===== src/rtl/phrase_sequencer_if.sv =====
// Phrase RAM read port between the sequencer and the synchronous phrase RAM.
//   rd_en  : read strobe; the RAM returns data the cycle after it is seen high
//   addr   : {phrase, line[3:0], ch[1:0]}
//   rdata  : 16-bit channel entry from the RAM
// The master modport is the sequencer side; the slave modport is the RAM side.
interface phrase_sequencer_if #(
  parameter int PHRASE_W = 4
);
  logic                  rd_en;
  logic [PHRASE_W+5:0]   addr;
  logic [15:0]           rdata;

  modport master (output rd_en, output addr, input rdata);
  modport slave  (input rd_en, input addr, output rdata);
endinterface


===== src/rtl/phrase_sequencer.sv =====
// Song-level controller for the 4-channel playback datapath.
// A tempo accumulator produces a line tick on the carry out of acc+inc. On each
// line the four channel entries are read from phrase RAM into shadow registers
// and then presented together on current_entry. Phrases start_phrase..end_phrase
// are stepped in order (modulo 2**PHRASE_W), then playback loops or stops.
// Ports:
//   clk, reset_active_low : clock and asynchronous active-low reset
//   play, stop            : 1-cycle control pulses (stop wins)
//   loop_enable           : wrap to start_phrase after end_phrase, else finish
//   tempo                 : BPM, sampled every cycle; 0 freezes the accumulator
//   start_phrase/end_phrase : phrase range, sampled at the phrase boundary
//   mem                   : phrase RAM read port (master side)
//   current_entry[0:3]    : presented entries {note, volume, instrument}
//   line_count/phrase_count : position currently presented
//   line_strobe           : pulse on the cycle current_entry changes
//   playing, done         : status; done pulses when a non-looping song ends
module phrase_sequencer #(
  parameter int                   ACC_WIDTH   = 48,
  parameter logic [ACC_WIDTH-1:0] TEMPO_SCALE = ACC_WIDTH'(46912),
  parameter int                   NUM_LINES   = 16,
  parameter int                   PHRASE_W    = 4
) (
  input  logic                 clk,
  input  logic                 reset_active_low,
  input  logic                 play,
  input  logic                 stop,
  input  logic                 loop_enable,
  input  logic [8:0]           tempo,
  input  logic [PHRASE_W-1:0]  start_phrase,
  input  logic [PHRASE_W-1:0]  end_phrase,
  phrase_sequencer_if.master   mem,
  output logic [0:3][15:0]     current_entry,
  output logic [3:0]           line_count,
  output logic [PHRASE_W-1:0]  phrase_count,
  output logic                 line_strobe,
  output logic                 playing,
  output logic                 done
);

  localparam logic [15:0] SILENCE   = 16'hFF00;
  localparam logic [3:0]  LAST_LINE = 4'(NUM_LINES - 1);

  typedef enum logic [1:0] {IDLE, FETCH, COMMIT, RUN} state_t;

  state_t                state;
  logic [ACC_WIDTH-1:0]  acc;
  logic                  pending;      // carry seen while not in RUN
  logic [PHRASE_W-1:0]   fetch_phrase; // position being fetched
  logic [3:0]            fetch_line;
  logic [1:0]            fetch_ch;
  logic                  mem_rd_en;
  logic                  rd_d1;        // mem.rdata is valid this cycle
  logic [1:0]            rd_ch_d1;     // channel that rdata belongs to
  logic [0:3][15:0]      shadow;

  // Tempo increment and carry out of the accumulator.
  logic [ACC_WIDTH-1:0]  inc;
  logic [ACC_WIDTH:0]    acc_sum;
  logic                  carry;

  assign inc     = ACC_WIDTH'(tempo) * TEMPO_SCALE;
  assign acc_sum = {1'b0, acc} + {1'b0, inc};
  assign carry   = acc_sum[ACC_WIDTH];

  assign mem.rd_en = mem_rd_en;
  assign mem.addr  = {fetch_phrase, fetch_line, fetch_ch};

  // Next line position; loop_enable/start/end only matter at line 15.
  logic [3:0]          next_line;
  logic [PHRASE_W-1:0] next_phrase;
  logic                song_end;

  // NOTE: every always_comb output gets a default first so no path leaves it
  // unassigned, which would otherwise infer a latch.
  always_comb begin
    next_line   = fetch_line + 4'd1;
    next_phrase = fetch_phrase;
    song_end    = 1'b0;
    if (fetch_line == LAST_LINE) begin
      next_line = 4'd0;
      if (fetch_phrase != end_phrase)
        next_phrase = fetch_phrase + 1'b1;
      else if (loop_enable)
        next_phrase = start_phrase;
      else
        song_end = 1'b1;
    end
  end

  // NOTE: sequential state uses non-blocking assignments only, so every
  // register samples pre-edge values and the last assignment in program order
  // wins (used below for the per-cycle strobe defaults).
  always_ff @(posedge clk or negedge reset_active_low) begin
    if (!reset_active_low) begin
      state         <= IDLE;
      acc           <= '0;
      pending       <= 1'b0;
      fetch_phrase  <= '0;
      fetch_line    <= '0;
      fetch_ch      <= '0;
      mem_rd_en     <= 1'b0;
      rd_d1         <= 1'b0;
      rd_ch_d1      <= '0;
      // NOTE: the shadow bank is four flops, not a RAM, so it is reset like
      // any other register; it is fully rewritten before each commit anyway.
      shadow        <= {4{SILENCE}};
      current_entry <= {4{SILENCE}};
      line_count    <= '0;
      phrase_count  <= '0;
      line_strobe   <= 1'b0;
      playing       <= 1'b0;
      done          <= 1'b0;
    end else begin
      line_strobe <= 1'b0;
      done        <= 1'b0;
      rd_d1       <= mem_rd_en;
      rd_ch_d1    <= fetch_ch;

      if (stop) begin
        state         <= IDLE;
        acc           <= '0;
        pending       <= 1'b0;
        mem_rd_en     <= 1'b0;
        rd_d1         <= 1'b0;
        current_entry <= {4{SILENCE}};
        playing       <= 1'b0;
      end else if (play) begin
        // Restart from any state; an in-flight read is dropped by clearing rd_d1.
        state        <= FETCH;
        acc          <= '0;
        pending      <= 1'b0;
        fetch_phrase <= start_phrase;
        fetch_line   <= 4'd0;
        fetch_ch     <= 2'd0;
        mem_rd_en    <= 1'b1;
        rd_d1        <= 1'b0;
      end else begin
        unique case (state)
          IDLE: begin
            acc <= '0;
          end

          FETCH: begin
            acc <= acc_sum[ACC_WIDTH-1:0];
            if (carry) pending <= 1'b1;
            // Issue side: channels 0..3 on consecutive cycles.
            if (mem_rd_en) begin
              if (fetch_ch == 2'd3) mem_rd_en <= 1'b0;
              else                  fetch_ch  <= fetch_ch + 2'd1;
            end
            // Capture side: one cycle behind the issue side.
            if (rd_d1) begin
              shadow[rd_ch_d1] <= mem.rdata;
              if (rd_ch_d1 == 2'd3) state <= COMMIT;
            end
          end

          COMMIT: begin
            acc <= acc_sum[ACC_WIDTH-1:0];
            if (carry) pending <= 1'b1;
            current_entry <= shadow;
            line_count    <= fetch_line;
            phrase_count  <= fetch_phrase;
            line_strobe   <= 1'b1;
            playing       <= 1'b1;
            state         <= RUN;
          end

          RUN: begin
            acc <= acc_sum[ACC_WIDTH-1:0];
            if (carry || pending) begin
              pending <= 1'b0;
              if (song_end) begin
                done          <= 1'b1;
                current_entry <= {4{SILENCE}};
                playing       <= 1'b0;
                acc           <= '0;
                state         <= IDLE;
              end else begin
                fetch_line   <= next_line;
                fetch_phrase <= next_phrase;
                fetch_ch     <= 2'd0;
                mem_rd_en    <= 1'b1;
                state        <= FETCH;
              end
            end
          end
        endcase
      end
    end
  end

endmodule


===== src/flat_wrapper.sv =====
// flat-port wrapper written by rule: the top's interface ports become plain ports
module phrase_sequencer_flat 
#(
  parameter int                   ACC_WIDTH   = 48,
  parameter logic [ACC_WIDTH-1:0] TEMPO_SCALE = ACC_WIDTH'(46912),
  parameter int                   NUM_LINES   = 16,
  parameter int                   PHRASE_W    = 4
)
  (clk, reset_active_low, play, stop, loop_enable, tempo, start_phrase, end_phrase, current_entry, line_count, phrase_count, line_strobe, playing, done, mem_rd_en, mem_addr, mem_rdata);
  phrase_sequencer_if #(.PHRASE_W(PHRASE_W)) mem_i ();
  input  logic clk;
  input  logic reset_active_low;
  input  logic play;
  input  logic stop;
  input  logic loop_enable;
  input  logic [8:0] tempo;
  input  logic [PHRASE_W-1:0] start_phrase;
  input  logic [PHRASE_W-1:0] end_phrase;
  output logic [0:3][15:0] current_entry;
  output logic [3:0] line_count;
  output logic [PHRASE_W-1:0] phrase_count;
  output logic line_strobe;
  output logic playing;
  output logic done;
  output wire logic [$bits(mem_i.rd_en)-1:0] mem_rd_en;
  output wire logic [$bits(mem_i.addr)-1:0] mem_addr;
  input wire logic [$bits(mem_i.rdata)-1:0] mem_rdata;
  assign mem_rd_en = mem_i.rd_en;
  assign mem_addr = mem_i.addr;
  assign mem_i.rdata = mem_rdata;
  phrase_sequencer #(.ACC_WIDTH(ACC_WIDTH), .TEMPO_SCALE(TEMPO_SCALE), .NUM_LINES(NUM_LINES), .PHRASE_W(PHRASE_W)) u_core (.clk(clk), .reset_active_low(reset_active_low), .play(play), .stop(stop), .loop_enable(loop_enable), .tempo(tempo), .start_phrase(start_phrase), .end_phrase(end_phrase), .mem(mem_i), .current_entry(current_entry), .line_count(line_count), .phrase_count(phrase_count), .line_strobe(line_strobe), .playing(playing), .done(done));
endmodule

===== config.mk =====
export PLATFORM = asap7
export DESIGN_NAME = phrase_sequencer_flat
export DESIGN_NICKNAME = d
export VERILOG_FILES = /design/src/rtl/phrase_sequencer_if.sv /design/src/rtl/phrase_sequencer.sv /design/src/flat_wrapper.sv
export SDC_FILE = /design/constraint.sdc
export NUM_CORES = 1
export LEC_CHECK = 0
export BUFFER_PORTS_ARGS = -buffer_cell BUFx2_ASAP7_75t_R
export CORE_MARGIN = 1.2
export CORE_UTILIZATION = 50
export CORNER = WC
export DETAILED_ROUTE_END_ITERATION = 7
export GPL_ROUTABILITY_DRIVEN = 0
export PLACE_DENSITY_LB_ADDON = 0.3
export SKIP_LAST_GASP = 1
export SYNTH_ARGS = -nofsm -noshare
export SYNTH_HDL_FRONTEND = slang
export SYNTH_SLANG_ARGS = --single-unit

===== constraint.sdc =====
# times in ps, capacitances in fF
create_clock -name clk -period 2790 [get_ports clk]
set_clock_uncertainty 5 [all_clocks]
set_input_delay 418.5 -clock clk [delete_from_list [all_inputs] [get_ports clk]]
set_output_delay 418.5 -clock clk [all_outputs]
set_load 1 [all_outputs]

---- Word-level counts from Yosys, hierarchy flattened ----
Cells that the tools add are included.
word-level totals
  register bits ........................... 204
  input port bits ......................... 38
  logic and storage cells ................. 142
  output and inout port bits .............. 86
operators by class
  muxes and demuxes ....................... 68
  bitwise logic cells ..................... 3
  reduce and logical (&&, ||, !) cells .... 22
  $lt $le $gt $ge ......................... 2
  equality and inequality tests ........... 20
  $mul .................................... 1
  add/sub/neg operators ................... 4
operator list
  operator                 number
  $mux W64                 4
  $mux W48                 4
  $pmux W48 S3             1
  $pmux W64 S2             1
  $bwmux W64               1
  $add A48 B25 Y49         1
  $mux W4                  12
  $demux W16 S2            1
  $mux W1                  28
  $mux W2                  10
  $mul A9 B10 Y19 const B  1
  $mux W16                 1
  $reduce_and A4 Y1        4
  $ne A3 B2 Y1 const B     4
  $ne A4 B3 Y1 const B     3
  $reduce_and A6 Y1        2
  $reduce_and A3 Y1        3
  $reduce_bool A3 Y1       3
  $add A4 B1 Y4 const B    2
  $eq A2 B2 Y1 const B     4
  $reduce_bool A4 Y1       2
  $ne A3 B3 Y1 const B     2
  $pmux W1 S2              3
  $pmux W2 S3              1
  other kinds (19)         22

---- Longest topological paths before layout ----
  depth after elaboration ................. 8
  gate-level depth with buffers ........... 24
  mapped depth without buffers ............ 20

---- Least setup slack after synthesis ----
OpenSTA, ideal clock, no wires.
  kind .................................... input to register
  from .................................... input port tempo[5]
  to ...................................... register u_core.acc[29]
  data required time ...................... 2,751.7 ps
  data arrival time ....................... 1,608.4 ps
  slack ................................... 1,143.4 ps
  stages on the path ...................... 21
  path through ............................ BUFx3 -> INVx2 -> FAx1 -> XOR2x2 -> FAx1 -> INVx1 -> FAx1 -> OA221x2 -> AOI221x1 -> AO21x1 -> XNOR2x2 -> MAJx2 -> OA31x2 -> OR4x1 -> AOI221x1 -> NOR3x1 -> OR3x1 -> BUFx3 -> OAI21x1 -> OA211x2 -> BUFx2
between the ends
  word-level cells in the longest chain between the ends .. 7
  elaborated cells on any way between the ends .. 8
ends and longest elaborated chain
  element                                         RTL line                                          text
  from (decl)                                     flat_wrapper.sv:16                                input logic [8:0] tempo;
  $mul A9 B10 Y19 (*)                             phrase_sequencer.sv:61                            assign inc = ACC_WIDTH'(tempo) * TEMPO_SCALE;
  $add A48 B25 Y49 (*)                            phrase_sequencer.sv:62                            assign acc_sum = {1'b0, acc} + {1'b0, inc};
  $mux W48 or $logic_or A1 B1 Y1 (tied branches)  phrase_sequencer.sv:173, phrase_sequencer.sv:171
  $mux W48                                        phrase_sequencer.sv:171                           if (carry || pending) begin
  $pmux W48 S3 (*)                                phrase_sequencer.sv:138                           unique case (state)
  $mux W48 (*)                                    phrase_sequencer.sv:127                           end else if (play) begin
  $mux W48 (*)                                    phrase_sequencer.sv:119                           if (stop) begin
  to (signal assigned)                            phrase_sequencer.sv:144                           acc <= acc_sum[ACC_WIDTH-1:0];
  to (signal assigned)                            phrase_sequencer.sv:159                           acc <= acc_sum[ACC_WIDTH-1:0];
  to (signal assigned)                            phrase_sequencer.sv:170                           acc <= acc_sum[ACC_WIDTH-1:0];
  to (decl)                                       phrase_sequencer.sv:46                            logic [ACC_WIDTH-1:0] acc;
Mark *: on every way between the ends. The rest lies on a longest branch, timed or not.
A chain may end at the register's enable or synchronous reset.

---- Worst setup path after layout ----
  from .................................... input port tempo[6]
  to ...................................... register u_core.current_entry[27] in the netlist's numbering
between the ends
  word-level cells in the longest chain between the ends .. 5
ends and longest elaborated chain
  element                      RTL line                 text
  $mul A9 B10 Y19              phrase_sequencer.sv:61
  $add A48 B25 Y49             phrase_sequencer.sv:62
  $logic_or A1 B1 Y1           phrase_sequencer.sv:171
  $ne A3 B2 Y1 (no line)       n/a
  $reduce_and A4 Y1 (no line)  n/a
  to (signal assigned)         phrase_sequencer.sv:107  current_entry <= {4{SILENCE}};
  to (signal assigned)         phrase_sequencer.sv:161  current_entry <= shadow;
  to (signal assigned)         phrase_sequencer.sv:175  current_entry <= {4{SILENCE}};
  to (decl)                    phrase_sequencer.sv:32   output logic [0:3][15:0] current_entry,
Every way passes these cells.

==> out/metrics.yaml <==
run_status:
  status: "complete, no violations"
logic_synthesis:
  yosys.area.top_type: "DFFASRHQNx1"
  ys_ff_latch: 198
  synth_area_um2: 198
  synth-async-reset-ratio: 1.00
  yosys_warnings: 1
  synthCells: 1427
  ys_seq_area_frac: 0.380
  synth_top_area_frac: 0.380
  synthTopCellsByArea: "DFFASRHQNx1, OA21x2, NAND2x1, XNOR2x2, OR3x1"
  syn_area_per_cell_um2: 0.139
  synth_ff_type: "DFFASRHQNx1"
  synth_cell_types: 49
floorplan:
  coreArea_um2: 391
  die_w_um: 22.3
  ioPinCount: 124
  num_rows: 73
  die_h_um: 22.3
  die-area_um2: 497
  start_util: 0.506
sta:
  rsz0062_at_grt: "false"
  min_period_ps: 1916
  setup_viol: 0
  fin_ws_ps: 874
  max_slew.worst_pin.slew_ps: 278
  finalSetupTns_ps: 0
  finalMaxSlewViolations: 0
  finalHoldViolations: 0
  min_period_over_period: 0.687
  clock.fmax_mhz: 522
  relSlewSlack: 0.131
clock_tree:
  path_clk_slew_ps: 28
  ctsLongestPathBuffers: 2
  numClockSinks: 198
  clock_latency_ps: 130
  cts_tree: "built"
  cts_buffers: 17
  cts_resized: 0
  htree_levels: 4
  cts_root_buffer: "BUFx4"
  postCtsSetupRepairBufs: 0
  ctsHoldBuffers: 0
routing:
  drt-initial-drc-count: 368
  vias: 13860
  wl_m4_um: 360
  wl_m2_mm: 1.50
  drt-pass1-iter-count: 4
  wire_per_inst_um: 2.11
  route.antenna.remaining_nets: 0
  vias_per_cell: 7.58
  drcViolationCount: 0
  maxUsedRoutingLayer: "M6"
  wl_mm: 3.85
  m3_length_mm: 1.91
power:
  peakVddDrop_uv: 554
  p_leak_uw: 2.24
  powerDensity_nw_per_um2: 1180
place:
  dp_hpwl_mm: 2.65
  preCtsSetupSlack_ps: 761
  dp_cells: 1796
  port_buffers: 123
global_routing:
  grt_max_degree: 78
  grt_pass1_vias: 12332
  grt_overflow: 0
  track_usage: 0.0920
  grt_first_pass_wirelength_mm: 6.20
job:
  drv_cap: 0
worst_setup_path:
  cp.required_ps: 2874
  worstPathArrival_ps: 1999
  critPathKind: "input pin to flop"
  worstSetupStartpointType: "input pin"
  path_max_fanout: 41
  worst_setup_path_end_kind: "flop"
cells_and_area:
  area_delta_synth_final_pct: 10.2
  antenna-diode-count: 0
  layout-drive-gt1-share: 0.349
  fin_nets: 1731
  instances_no_fill: 1828
  nFillCells: 1987
hold_path:
  hold_class: "flop to flop"
[placed cells by master, fill, tap and decap left out, drive strengths merged, types with 4 or more instances in the layout]
master / count
INV: 199
AO211: 4
OR2: 27
OR3: 104
FA: 24
NOR3: 8
NOR2: 28
TIEHI: 198
AO21: 37
OA22: 7
DFFASRHQN: 198
MAJ: 18
XOR2: 27
OA21: 126
OAI22: 6
AND3: 37
NAND2: 114
XNOR2: 58
AO32: 38
AND4: 12
CKINVDC: 5
AO221: 6
AOI221: 4
OA33: 34
AOI21: 12
AND2: 59
OR4: 16
AO31: 8
BUF: 157
OR5: 4
OA31: 5
OA211: 32
OAI21: 57
[critical path, stage by stage]
cell,delay [ps]
BUFx2,78
INVx2,65
FAx1,82
INVx1,36
AO21x1,38
AO32x1,47
INVx1,22
FAx1,102
FAx1,212
XOR2x2,99
AND3x1,56
NAND2x1,27
OA21x2,47
OR4x1,56
AND4x1,46
OR4x1,69
AOI221x1,49
OR3x2,50
AO21x2,46
AND2x2,127
BUFx3,131
OA21x2,67
[layout make-up]
| class | count | area (um2) | share of cell area |
|---|---|---|---|
| clock buffers | 19 | 3.75 | 0.0172 |
| flip-flops and latches | 198 | 75.1 | 0.345 |
| repair buffers | 138 | 10.3 | 0.0472 |
| well taps | 146 | 4.26 | 0.0195 |
| tie cells | 198 | 8.66 | 0.0398 |
| inverters | 191 | 8.49 | 0.0390 |
| multi-input cells | 925 | 105 | 0.481 |
| clock inverters | 13 | 2.57 | 0.0118 |
[flip-flops by register name, summed over array words and instances, names as in the netlist, 4 cells and up]
name	cells
u_core.current_entry	64
u_core.line_count	4
u_core.shadow	64
u_core.phrase_count	4
u_core.fetch_line	4
u_core.acc	42
u_core.fetch_phrase	4
[synthesized netlist by cell type, drive strengths merged, types with 4 or more instances]
cell type and n:
AO32 38, OR5 4, OA211 32, OA31 5, AO211 4, AOI221 4, XOR2 27, NOR3 8
OA22 7, AOI21 12, AO31 8, DFFASRHQN 198, OA33 34, OAI22 6, AND4 12, INV 191
MAJ 18, OR2 27, NOR2 28, AO221 6, FA 24, BUF 112, OA21 126, OAI21 57
AO21 37, XNOR2 58, OR4 16, OR3 104, AND2 59, NAND2 114, AND3 37
[where the power goes]
group          switching [uW]  leakage (uW)  internal (uW)
Clock                    27.0         0.105           24.8
Combinational            67.4          1.65           71.7
Sequential               5.60         0.488           58.8
Total                     100          2.24            155
[routing by layer]
layer | track usage | vias to the layer above
M3 | 0.182 | 821
M6 | 0 | 0
M4 | 0.0176 | 83
M1 | - | 5129
M7 | 0 | -
M2 | 0.231 | 7825
M5 | 0.0190 | 2
[cells by family after synthesis]
group | count (synthesis) | share of synthesized area
AND/OR/NAND/NOR | 409 | 0.187
AO/OA/AOI/OAI | 389 | 0.237
buffers and inverters | 303 | 0.0903
flip-flops | 198 | 0.380
XOR/XNOR | 85 | 0.0690
adder cells (fa/ha/maj) | 42 | 0.0367
other | 1 | 0.000221
[final timing paths]
kind                                    startpoint                        to  slack, ps  cells past startpoint
worst max-delay path                      tempo[6]  u_core.current_entry[27]        874                     22
worst min register to register  u_core.fetch_ch[1]        u_core.rd_ch_d1[1]         81                      1
min in group asynchronous         reset_active_low  u_core.current_entry[26]        321                      1
worst max register to register       u_core.acc[6]  u_core.current_entry[27]       1705                     15
worst min-delay path            u_core.fetch_ch[1]        u_core.rd_ch_d1[1]         81                      1
max in group asynchronous         reset_active_low          u_core.shadow[9]       2181                      2
[per-stage QoR]
step	instance area (um2)	power [uW]	hold WS [ps]	utilization
floorplan	206	192	80.6	-
global placement	212	205	81.6	0.542
detailed placement	212	207	81.4	0.542
CTS	218	258	81.6	0.558
global route	218	268	84.6	0.558
finish	218	258	81.1	0.558
Power figures use the tool's default switching activity.
